<file path="src/rtl/moonbase_io_pkg.sv">
// Shared definitions for the moonbase I/O bridge: device register map and
// the serial transmitter state encoding.
package moonbase_io_pkg;

  localparam logic [6:0] ADDR_GPIO0  = 7'd0;
  localparam logic [6:0] ADDR_GPIO1  = 7'd1;
  localparam logic [6:0] ADDR_TXDATA = 7'd2;
  localparam logic [6:0] ADDR_CTRL   = 7'd3;
  localparam logic [6:0] ADDR_FSTAT  = 7'd4;
  localparam logic [6:0] ADDR_TSTAT  = 7'd5;

  typedef enum logic [1:0] {
    TX_IDLE  = 2'd0,
    TX_START = 2'd1,
    TX_DATA  = 2'd2,
    TX_STOP  = 2'd3
  } tx_state_e;

endpackage

</file>
<file path="src/rtl/moonbase_uart_tx.sv">
// TX FIFO plus 8N1 serializer. Frames are emitted back to back while the
// FIFO holds data; the line idles high otherwise.
//
// Handshake: push is a one-cycle strobe with no ready. The byte is stored
// when the FIFO has room or a pop happens on the same edge; otherwise
// push_drop is asserted in that same cycle and the byte is discarded.
module moonbase_uart_tx
  import moonbase_io_pkg::*;
#(
  parameter int CLKS_PER_BIT = 16,
  parameter int FIFO_DEPTH   = 4
) (
  input  logic       clk,
  input  logic       reset_n,
  input  logic       push,
  input  logic [7:0] push_data,
  output logic       tx,
  output logic       full,
  output logic       empty,
  output logic       busy,
  output logic       push_drop,
  output tx_state_e  state_dbg
);

  localparam int AW = $clog2(FIFO_DEPTH);
  localparam int BW = $clog2(CLKS_PER_BIT);
  localparam logic [BW-1:0] BAUD_LAST = BW'(CLKS_PER_BIT - 1);

  logic [7:0]    mem [FIFO_DEPTH];
  logic [AW:0]   wr_ptr, rd_ptr;
  logic          pop, push_ok, baud_end;
  tx_state_e     state_q, state_d;
  logic [BW-1:0] baud_q, baud_d;
  logic [2:0]    bit_q, bit_d;
  logic [7:0]    shift_q, shift_d;
  logic          tx_q, tx_d;

  // Pointers carry a wrap bit so full and empty are distinguishable.
  assign empty     = (wr_ptr == rd_ptr);
  assign full      = (wr_ptr[AW-1:0] == rd_ptr[AW-1:0]) && (wr_ptr[AW] != rd_ptr[AW]);
  assign push_ok   = push && (!full || pop);
  assign push_drop = push && !push_ok;
  assign baud_end  = (baud_q == BAUD_LAST);
  assign busy      = (state_q != TX_IDLE);
  assign tx        = tx_q;
  assign state_dbg = state_q;

  // FIFO storage; no reset needed since occupancy is tracked by the pointers.
  always_ff @(posedge clk) begin
    if (push_ok) mem[wr_ptr[AW-1:0]] <= push_data;
  end

  // FIFO pointer update.
  always_ff @(posedge clk or negedge reset_n) begin
    if (!reset_n) begin
      wr_ptr <= '0;
      rd_ptr <= '0;
    end else begin
      if (push_ok) wr_ptr <= wr_ptr + 1'b1;
      if (pop)     rd_ptr <= rd_ptr + 1'b1;
    end
  end

  // Serializer state register; reset forces the line high at once.
  always_ff @(posedge clk or negedge reset_n) begin
    if (!reset_n) begin
      state_q <= TX_IDLE;
      baud_q  <= '0;
      bit_q   <= '0;
      shift_q <= '0;
      tx_q    <= 1'b1;
    end else begin
      state_q <= state_d;
      baud_q  <= baud_d;
      bit_q   <= bit_d;
      shift_q <= shift_d;
      tx_q    <= tx_d;
    end
  end

  // Next-state logic: start bit, 8 data bits LSB first, stop bit, then
  // either chain into the next frame or fall back to idle.
  always_comb begin
    state_d = state_q;
    baud_d  = baud_q;
    bit_d   = bit_q;
    shift_d = shift_q;
    tx_d    = tx_q;
    pop     = 1'b0;
    case (state_q)
      TX_IDLE: begin
        if (!empty) begin
          pop     = 1'b1;
          shift_d = mem[rd_ptr[AW-1:0]];
          tx_d    = 1'b0;
          baud_d  = '0;
          bit_d   = '0;
          state_d = TX_START;
        end
      end
      TX_START: begin
        if (baud_end) begin
          baud_d  = '0;
          tx_d    = shift_q[0];
          state_d = TX_DATA;
        end else begin
          baud_d = baud_q + 1'b1;
        end
      end
      TX_DATA: begin
        if (baud_end) begin
          baud_d = '0;
          if (bit_q == 3'd7) begin
            tx_d    = 1'b1;
            state_d = TX_STOP;
          end else begin
            bit_d   = bit_q + 3'd1;
            shift_d = {1'b0, shift_q[7:1]};
            tx_d    = shift_q[1];
          end
        end else begin
          baud_d = baud_q + 1'b1;
        end
      end
      TX_STOP: begin
        if (baud_end) begin
          baud_d = '0;
          if (!empty) begin
            pop     = 1'b1;
            shift_d = mem[rd_ptr[AW-1:0]];
            tx_d    = 1'b0;
            bit_d   = '0;
            state_d = TX_START;
          end else begin
            state_d = TX_IDLE;
          end
        end else begin
          baud_d = baud_q + 1'b1;
        end
      end
      default: state_d = TX_IDLE;
    endcase
  end

endmodule

</file>
<file path="src/rtl/moonbase_io_bridge.sv">
// CPU external-bus bridge: address latch, nibble-pair write assembly,
// GPIO registers, 2-bit device read-back and the serial transmitter.
module moonbase_io_bridge
  import moonbase_io_pkg::*;
#(
  parameter int CLKS_PER_BIT = 16,
  parameter int FIFO_DEPTH   = 4
) (
  input  logic        clk,
  input  logic        reset_n,
  input  logic [7:0]  cpu_bus,
  output logic [1:0]  dev_data,
  output logic [6:0]  latch_addr,
  output logic [15:0] gpio_out,
  input  logic [7:0]  gpio_in,
  output logic        tx
);

  logic       wr_cycle, commit, tx_push, push_drop;
  logic       wr_half, overflow;
  logic [3:0] hi_q;
  logic [7:0] wr_byte;
  logic       fifo_full, fifo_empty, tx_busy;
  tx_state_e  unused_tx_state;
  logic       unused_bus_bits;

  // data_pc and the RAM write strobe belong to other bus agents.
  assign unused_bus_bits = ^cpu_bus[6:5];

  assign wr_cycle = !cpu_bus[7] && !cpu_bus[4];
  assign commit   = wr_cycle && wr_half;
  assign wr_byte  = {hi_q, cpu_bus[3:0]};
  assign tx_push  = commit && (latch_addr == ADDR_TXDATA);

  // Address latch and high-nibble capture; any non-write cycle drops a
  // half-assembled byte.
  always_ff @(posedge clk or negedge reset_n) begin
    if (!reset_n) begin
      latch_addr <= '0;
      hi_q       <= '0;
      wr_half    <= 1'b0;
    end else begin
      if (cpu_bus[7]) latch_addr <= cpu_bus[6:0];
      if (wr_cycle && !wr_half) begin
        hi_q    <= cpu_bus[3:0];
        wr_half <= 1'b1;
      end else begin
        wr_half <= 1'b0;
      end
    end
  end

  // Committed bytes land in the GPIO registers by address.
  always_ff @(posedge clk or negedge reset_n) begin
    if (!reset_n) begin
      gpio_out <= '0;
    end else if (commit) begin
      if (latch_addr == ADDR_GPIO0) gpio_out[7:0]  <= wr_byte;
      if (latch_addr == ADDR_GPIO1) gpio_out[15:8] <= wr_byte;
    end
  end

  // Sticky overflow flag: set by a dropped push, cleared by a control write.
  always_ff @(posedge clk or negedge reset_n) begin
    if (!reset_n) begin
      overflow <= 1'b0;
    end else if (push_drop) begin
      overflow <= 1'b1;
    end else if (commit && (latch_addr == ADDR_CTRL)) begin
      overflow <= 1'b0;
    end
  end

  // Device read mux, purely combinational from the latched address.
  always_comb begin
    dev_data = 2'b00;
    case (latch_addr)
      7'd0:        dev_data = gpio_in[1:0];
      7'd1:        dev_data = gpio_in[3:2];
      7'd2:        dev_data = gpio_in[5:4];
      7'd3:        dev_data = gpio_in[7:6];
      ADDR_FSTAT:  dev_data = {fifo_full, fifo_empty};
      ADDR_TSTAT:  dev_data = {tx_busy, overflow};
      default:     dev_data = 2'b00;
    endcase
  end

  moonbase_uart_tx #(
    .CLKS_PER_BIT (CLKS_PER_BIT),
    .FIFO_DEPTH   (FIFO_DEPTH)
  ) u_uart_tx (
    .clk       (clk),
    .reset_n   (reset_n),
    .push      (tx_push),
    .push_data (wr_byte),
    .tx        (tx),
    .full      (fifo_full),
    .empty     (fifo_empty),
    .busy      (tx_busy),
    .push_drop (push_drop),
    .state_dbg (unused_tx_state)
  );

endmodule

</file>
<file path="config.mk">
export PLATFORM = asap7
export DESIGN_NAME = moonbase_io_bridge
export DESIGN_NICKNAME = d
export VERILOG_FILES = /design/src/rtl/moonbase_io_pkg.sv /design/src/rtl/moonbase_uart_tx.sv /design/src/rtl/moonbase_io_bridge.sv
export SDC_FILE = /design/constraint.sdc
export NUM_CORES = 1
export LEC_CHECK = 0
export BUFFER_PORTS_ARGS = -buffer_cell BUFx3_ASAP7_75t_R
export CORE_ASPECT_RATIO = 2
export CORE_UTILIZATION = 38
export CORNER = BC
export CTS_CLUSTER_SIZE = 8
export DETAILED_ROUTE_END_ITERATION = 16
export SYNTH_ARGS = -nofsm -noshare
export SYNTH_HDL_FRONTEND = slang
export SYNTH_SLANG_ARGS = --single-unit
</file>
<file path="constraint.sdc">
# times in ps, capacitances in fF
create_clock -name clk -period 270 [get_ports clk]
set_input_delay 13.5 -clock clk [delete_from_list [all_inputs] [get_ports clk]]
set_output_delay 13.5 -clock clk [all_outputs]
set_load 2 [all_outputs]
</file>
==> results of run 1 <==
## area by class of cell
cell class,instances,area [um2],share of cell area
tap,132,3.85,0.0524
clock inverter,2,0.175,0.00238
tie,53,2.32,0.0315
clock buffer,14,1.75,0.0238
timing repair buffer,75,6.18,0.0841
multi-input combinational,274,27.9,0.380
sequential,85,29.4,0.400
inverter,42,1.84,0.0250
## cell usage after synthesis (5+ instances only)
cell type / number
AO21x1: 40
AOI21x1: 8
XNOR2x2: 7
OA21x2: 51
AO222x2: 8
NAND2x1: 57
BUFx2: 14
DFFHQNx1: 32
OA211x2: 5
DFFASRHQNx1: 53
AND2x2: 34
BUFx6f: 6
INVx1: 42
NOR2x1: 12
OR2x2: 5
AND3x1: 9
## power by group
| part | switching (W) | leakage (nW) | internal (W) |
|---|---|---|---|
| Sequential | 0.0000242 | 10.4 | 0.000426 |
| Combinational | 0.0000688 | 29.2 | 0.0000788 |
| Clock | 0.000166 | 1.55 | 0.000164 |
## per-stage QoR
stage | cells | hold WS [ps]
CTS | 677 | 4.66
finish | 677 | 4.20
global placement | 635 | 36.7
detailed placement | 635 | 37.1
floorplan | 477 | -12.3
global route | 677 | 4.50
## worst max-delay path, cell delays in order, from the launching register on
cell	delay [ps]
DFFASRHQNx1	61
XNOR2x2	32
AND3x1	32
AO21x1	23
AO221x1	21
BUFx3	14
## cells in the final DEF, fill, tap and decap left out, types with 12 or more instances in the layout
| cell | n |
|---|---|
| NAND2x1 | 57 |
| DFFASRHQNx1 | 53 |
| TIEHIx1 | 53 |
| OA21x2 | 51 |
| BUFx3 | 49 |
| INVx1 | 42 |
| AO21x1 | 40 |
| AND2x2 | 34 |
| DFFHQNx1 | 32 |
| BUFx2 | 29 |
| NOR2x1 | 12 |
## layer usage
layer,routed length (um),GRT usage,vias to the layer above
M7,0,0,-
M6,0,0,0
M5,42,0.0262,0
M4,57,0.0186,36
M3,662,0.154,152
M2,394,0.126,2253
M1,-,-,1600
## final timing paths
check | endpoint | start | cells past startpoint
setup / recovery | dev_data[0] | u_uart_tx.wr_ptr[1]$_DFFE_PN0P_ | 5
hold / removal | u_uart_tx.shift_q[0]$_DFFE_PN0P_ | reset_n | 4
setup reg to reg | u_uart_tx.wr_ptr[2]$_DFFE_PN0P_ | u_uart_tx.baud_q[0]$_DFFE_PN0P_ | 5
hold reg to reg | u_uart_tx.shift_q[2]$_DFFE_PN0P_ | u_uart_tx.shift_q[2]$_DFFE_PN0P_ | 1
max in group asynchronous | gpio_out[7]$_DFFE_PN0P_ | reset_n | 5
min in group clk | latch_addr[2]$_DFFE_PN0P_ | cpu_bus[7] | 4
## sequential cells by signal (all words and copies together) (netlist names)
register and count:
u_uart_tx.baud_q 4, wr_half 1, gpio_out 16, u_uart_tx.tx 1
hi_q 4, u_uart_tx.shift_q 8, latch_addr 7, u_uart_tx.bit_q 3
overflow 1, u_uart_tx.mem 32, u_uart_tx.rd_ptr 3, u_uart_tx.state_dbg 2
u_uart_tx.wr_ptr 3
## cells by family after synthesis
| family | count (synthesis) | synth area share |
|---|---|---|
| buffers and inverters | 65 | 0.0703 |
| DFF | 85 | 0.476 |
| xor gates and xnor gates | 10 | 0.0260 |
| and+or+nand+nor | 137 | 0.204 |
| AOI/OAI and AO/OA | 127 | 0.223 |
| other | 1 | 0.000708 |
## what timing repair did
action                     in CTS  in global routing
setup endpoints to repair       0                  0
hold buffers                   26                  0
hold endpoints to repair       88                  0
setup buffers                   0                  0
==> results.md, run 1 <==
* CTS buffer count at 9
* Number of global-route vias before repair at 3945
* DRC errors left at 0
* Largest net degree at the start of global routing at 31
* CTS tree: done
* CP Class: reg2out
* Dpl cell area at 69.7 um2
* Core Footprint at 160 um2
* Drt first-iter violations at 38
* Final setup viols at 0
* LEAKAGE at 41.1 nW
* Total GRT Usage at 0.0674
* Required time of the critical path at 257 ps
* FFs w/ async S/R, synth at 0.624
* Minimum setup slack among reg-to-reg paths at 41 ps
* Die width at 11.0 um
* Setup_tns at 0 ps
* Synth Instances at 425
* Share of layout cells above drive strength 1 at 0.385
* Row count at 66
* Worst skew pair latency at 48 ps
* Most used DFF post-synth: DFFASRHQNx1
* Post-CTS Resized at 0
* Post-synth cell types at 36
* DR vias/cell at 5.97
* Critical path arrival at 232 ps
* N_diodes at 0
* Setup WS pre-CTS at 40.7 ps
* Synth area leaders: DFFASRHQNx1, DFFHQNx1, OA21x2
* Register area share after synthesis at 0.476
* Post-detail-place hpwl at 844 um
* Hold Path Class: in2async
* DR pass1 iterations at 2
* Final core utilization at 0.460
* RSZ-0062 raised after global routing: false
* Clock root buffer master: BUFx4
* Post-synth top area share at 0.325
* Final Max Slew Viols at 0
* Die Ht at 20.0 um
* Crit start category: flop
* Crit path capture type: output port
* CTS max path bufs at 2
* Post-synthesis cell area at 61.8 um2
* VDD IR max at 3.47 mV
* #FFs+latches synth at 85
* Final WS setup at 24.5 ps
* Yosys top cell by area: DFFASRHQNx1
* Antenna viol nets, final at 0
* Reg clk slew, reported paths at 20 ps
* Clock skew at 3.03 ps
* CTS sink count at 85
* Mapped Avg Cell Area at 0.145 um2
* Min Tclk post-route at 246 ps
* Num ports at 44
* Final net count at 558
* Design Area, Final at 73.5 um2
* Status: finished clean
* Routability Congestion at 0.550
* Final hold viol count at 0
* FMAX at 4070 MHz
* Syn. warnings at 1
* H-tree depth at 3
* Design Power at 0.000928 W
* CP max FO at 10
* Initial core utilization at 0.387
* P&R area growth vs syn at 19.0%
* Max-cap violations at 0
* Power Density at 12600 nW/um2
* Via count at 4041
* First-pass GRT wire length at 1910 um
* Post-Route WL at 1160 um
* Filler instances at 794
* Wire length per cell at 1.71 um
* Max-slew headroom at 0.650
* Die area at 221 um2
* Port Buf Inserts at 43
* Period utilization at 0.909
* Slew @ Worst Pin at 112 ps
* Gr ovfl total at 0
Power figures use the tool's default switching activity.
==> inputs of run 2 (changes only) <==
==> constraint.sdc (replaced) <==
# times in ps, capacitances in fF
create_clock -name clk -period 220 [get_ports clk]
set_input_delay 11 -clock clk [delete_from_list [all_inputs] [get_ports clk]]
set_output_delay 11 -clock clk [all_outputs]
set_load 2 [all_outputs]
==> run 2 against run 1 <==
The flow now finishes with violations (negative setup slack); sequential share of layout area down 1.2 points; critical path depth rose by 1; utilization is 1.4 points higher; clock-buffer cell count decreased by 1; final cell count rose by 3.5%; wire length increased by 4.8%; clock skew rose by 0.33 ps; largest cell class unchanged.
==> results.md, run 2 (synthesis gave the netlist of run 1 again) <==
* CP Cell Sequence: XNOR2x2, AND3x2, BUFx3, AO21x1, AO221x1, BUFx3
* Gr ovfl total at 0
* Design Area, Final at 75.8 um2
* Sw frac at 0.283
* Max-slew headroom at 0.556
* Max-cap violations at 0
* Final Max Slew Viols at 0
* P&R area growth vs syn at 22.7%
* Final net count at 582
* CTS sink count at 85
* Reg2Reg Depth at 6
* Share of layout cells above drive strength 1 at 0.417
* Port Buf Inserts at 43
* Core Footprint at 160 um2
* CTS tree: done
* Critical path arrival at 220 ps
* CP max FO at 7
* Post-Route WL at 1210 um
* Via count at 4125
* Final core utilization at 0.474
* Filler instances at 825
* Worst Setup SP: u_uart_tx.rd_ptr[2]$_DFFE_PN0P_
* Die area at 221 um2
* Antenna viol nets, final at 0
* Largest register FFs at 32
* Clock root buffer master: BUFx4
* Status: finished with violations
* VDD IR max at 3.62 mV
* Clock power share at 0.359
* FMAX at 4330 MHz
* Switching power at 0.000328 W
* RSZ-0062 raised after global routing: true
* Crit Reg-Reg Endpoint: u_uart_tx.mem[3][1]$_DFFE_PP_
* DR pass1 iterations at 4
* Clock skew at 3.36 ps
* CTS buffer count at 9
* Final hold viol count at 0
* Die Ht at 20.0 um
* LEAKAGE at 43.9 nW
* DRC errors left at 0
* CP Class: reg2out
* Peak per-stage delay on the critical path at 52 ps
* Drt first-iter violations at 114
* Commonest cells after routing, fill and taps aside: BUFx3, NAND2x1, DFFASRHQNx1, TIEHIx1, OA21x2
* Largest net degree at the start of global routing at 40
* R2r startpoint: u_uart_tx.baud_q[3]$_DFFE_PN0P_
* DR vias/cell at 5.88
* Dpl cell area at 71.0 um2
* Period utilization at 1.05
* CTS max path bufs at 2
* Required time of the critical path at 209 ps
* Power Density at 15300 nW/um2
* Final setup viols at 2
* Minimum setup slack among reg-to-reg paths at 7 ps
* Dpl cells at 649
* Crit start category: flop
* H-tree depth at 3
* Wire length per cell at 1.73 um
* Slew @ Worst Pin at 142 ps
* Total GRT Usage at 0.0696
* Reg clk slew, reported paths at 20 ps
* Worst skew pair latency at 49 ps
* Routability Congestion at 0.550
* Hold Path Class: in2reg
* First-pass GRT wire length at 1960 um
* Hold_ws at 3.43 ps
* Failing checks: negative setup slack
* Die width at 11.0 um
* Number of global-route vias before repair at 4122
* Min Tclk post-route at 231 ps
* Initial core utilization at 0.387
* Sequential share of power at 0.475
* Most used cell along the critical path: BUFx3
* Commonest non-fill, non-tap cell in the layout: BUFx3
* Int Power at 0.000833 W
* Critical Path End: dev_data[0]
* Area of the multi-input gates at 28.0 um2
* Comb pwr share at 0.166
* Seq. cell area at 29.4 um2
* Final WS setup at -10.8 ps
* Post-detail-place hpwl at 883 um
* Post-Layout Cell Count at 701
* Crit path capture type: output port
* Row count at 66
* Num ports at 44
* Slowest cell on crit path: DFFASRHQNx1
* Design Power at 0.00116 W
* N_diodes at 0
## run 2: repair_timing
action / 4_1_cts / 5_1_grt
pin swaps: 3 / 1
endpoints found under the hold margin: 76 / 0
hold buffers: 31 / 0
endpoints found under the setup margin: 2 / 3
resized for setup: 2 / 1
setup buffers: 4 / 1
## run 2: critical path: cells and delay by family, from the launching register on
family / cells / cell delay (ps)
flip-flops: 1 / 52
buffers and inverters: 2 / 34
AO/OA/AOI/OAI: 2 / 32
AND/OR/NAND/NOR: 1 / 28
XOR/XNOR: 1 / 25
## run 2: metal layers
metal  routed length [um]  global-route usage  vias to the layer above
M6                      0                   0                        0
M1                      -                   -                     1648
M7                      0                   0                        -
M4                     50              0.0186                       33
M3                    716               0.166                      130
M5                     38              0.0244                        0
M2                    407               0.125                     2314
## run 2: through the flow
step | setup TNS (ps) | worst slack (ps)
after floorplan | 0 | 1.33
after global placement | 0 | 9.19
after detailed placement | 0 | 6.45
after CTS | -23.8 | -13.4
after global routing | -34.9 | -18.8
final | -17.7 | -10.8
## run 2: power by group through the flow
stage	clock network (W)	registers (W)	logic, W
floorplan	0	0.000565	0.000120
global placement	0	0.000568	0.000175
detailed placement	0	0.000568	0.000175
CTS	0.000422	0.000551	0.000194
global route	0.000438	0.000553	0.000203
finish	0.000416	0.000551	0.000193
## run 2: worst min-delay path by stage
stage / start / end / slack [ps] / depth (start not counted)
2_1_floorplan: reset_n / u_uart_tx.tx$_DFFE_PN1P_ / -15 / 0
3_3_place_gp: reset_n / gpio_out[4]$_DFFE_PN0P_ / 28 / 1
3_5_place_dp: reset_n / u_uart_tx.shift_q[6]$_DFFE_PN0P_ / 28 / 1
4_1_cts: cpu_bus[7] / latch_addr[1]$_DFFE_PN0P_ / 2 / 4
5_1_grt: cpu_bus[7] / latch_addr[2]$_DFFE_PN0P_ / 1 / 4
6_report: cpu_bus[7] / latch_addr[1]$_DFFE_PN0P_ / 3 / 4
## run 2: layout make-up
type                       instances  area share
tap                              132      0.0508
clock inverter                     3     0.00385
inverter                          42      0.0242
timing repair buffer              99       0.110
clock buffer                      13      0.0223
sequential                        85       0.388
tie                               53      0.0306
multi-input combinational        274       0.370
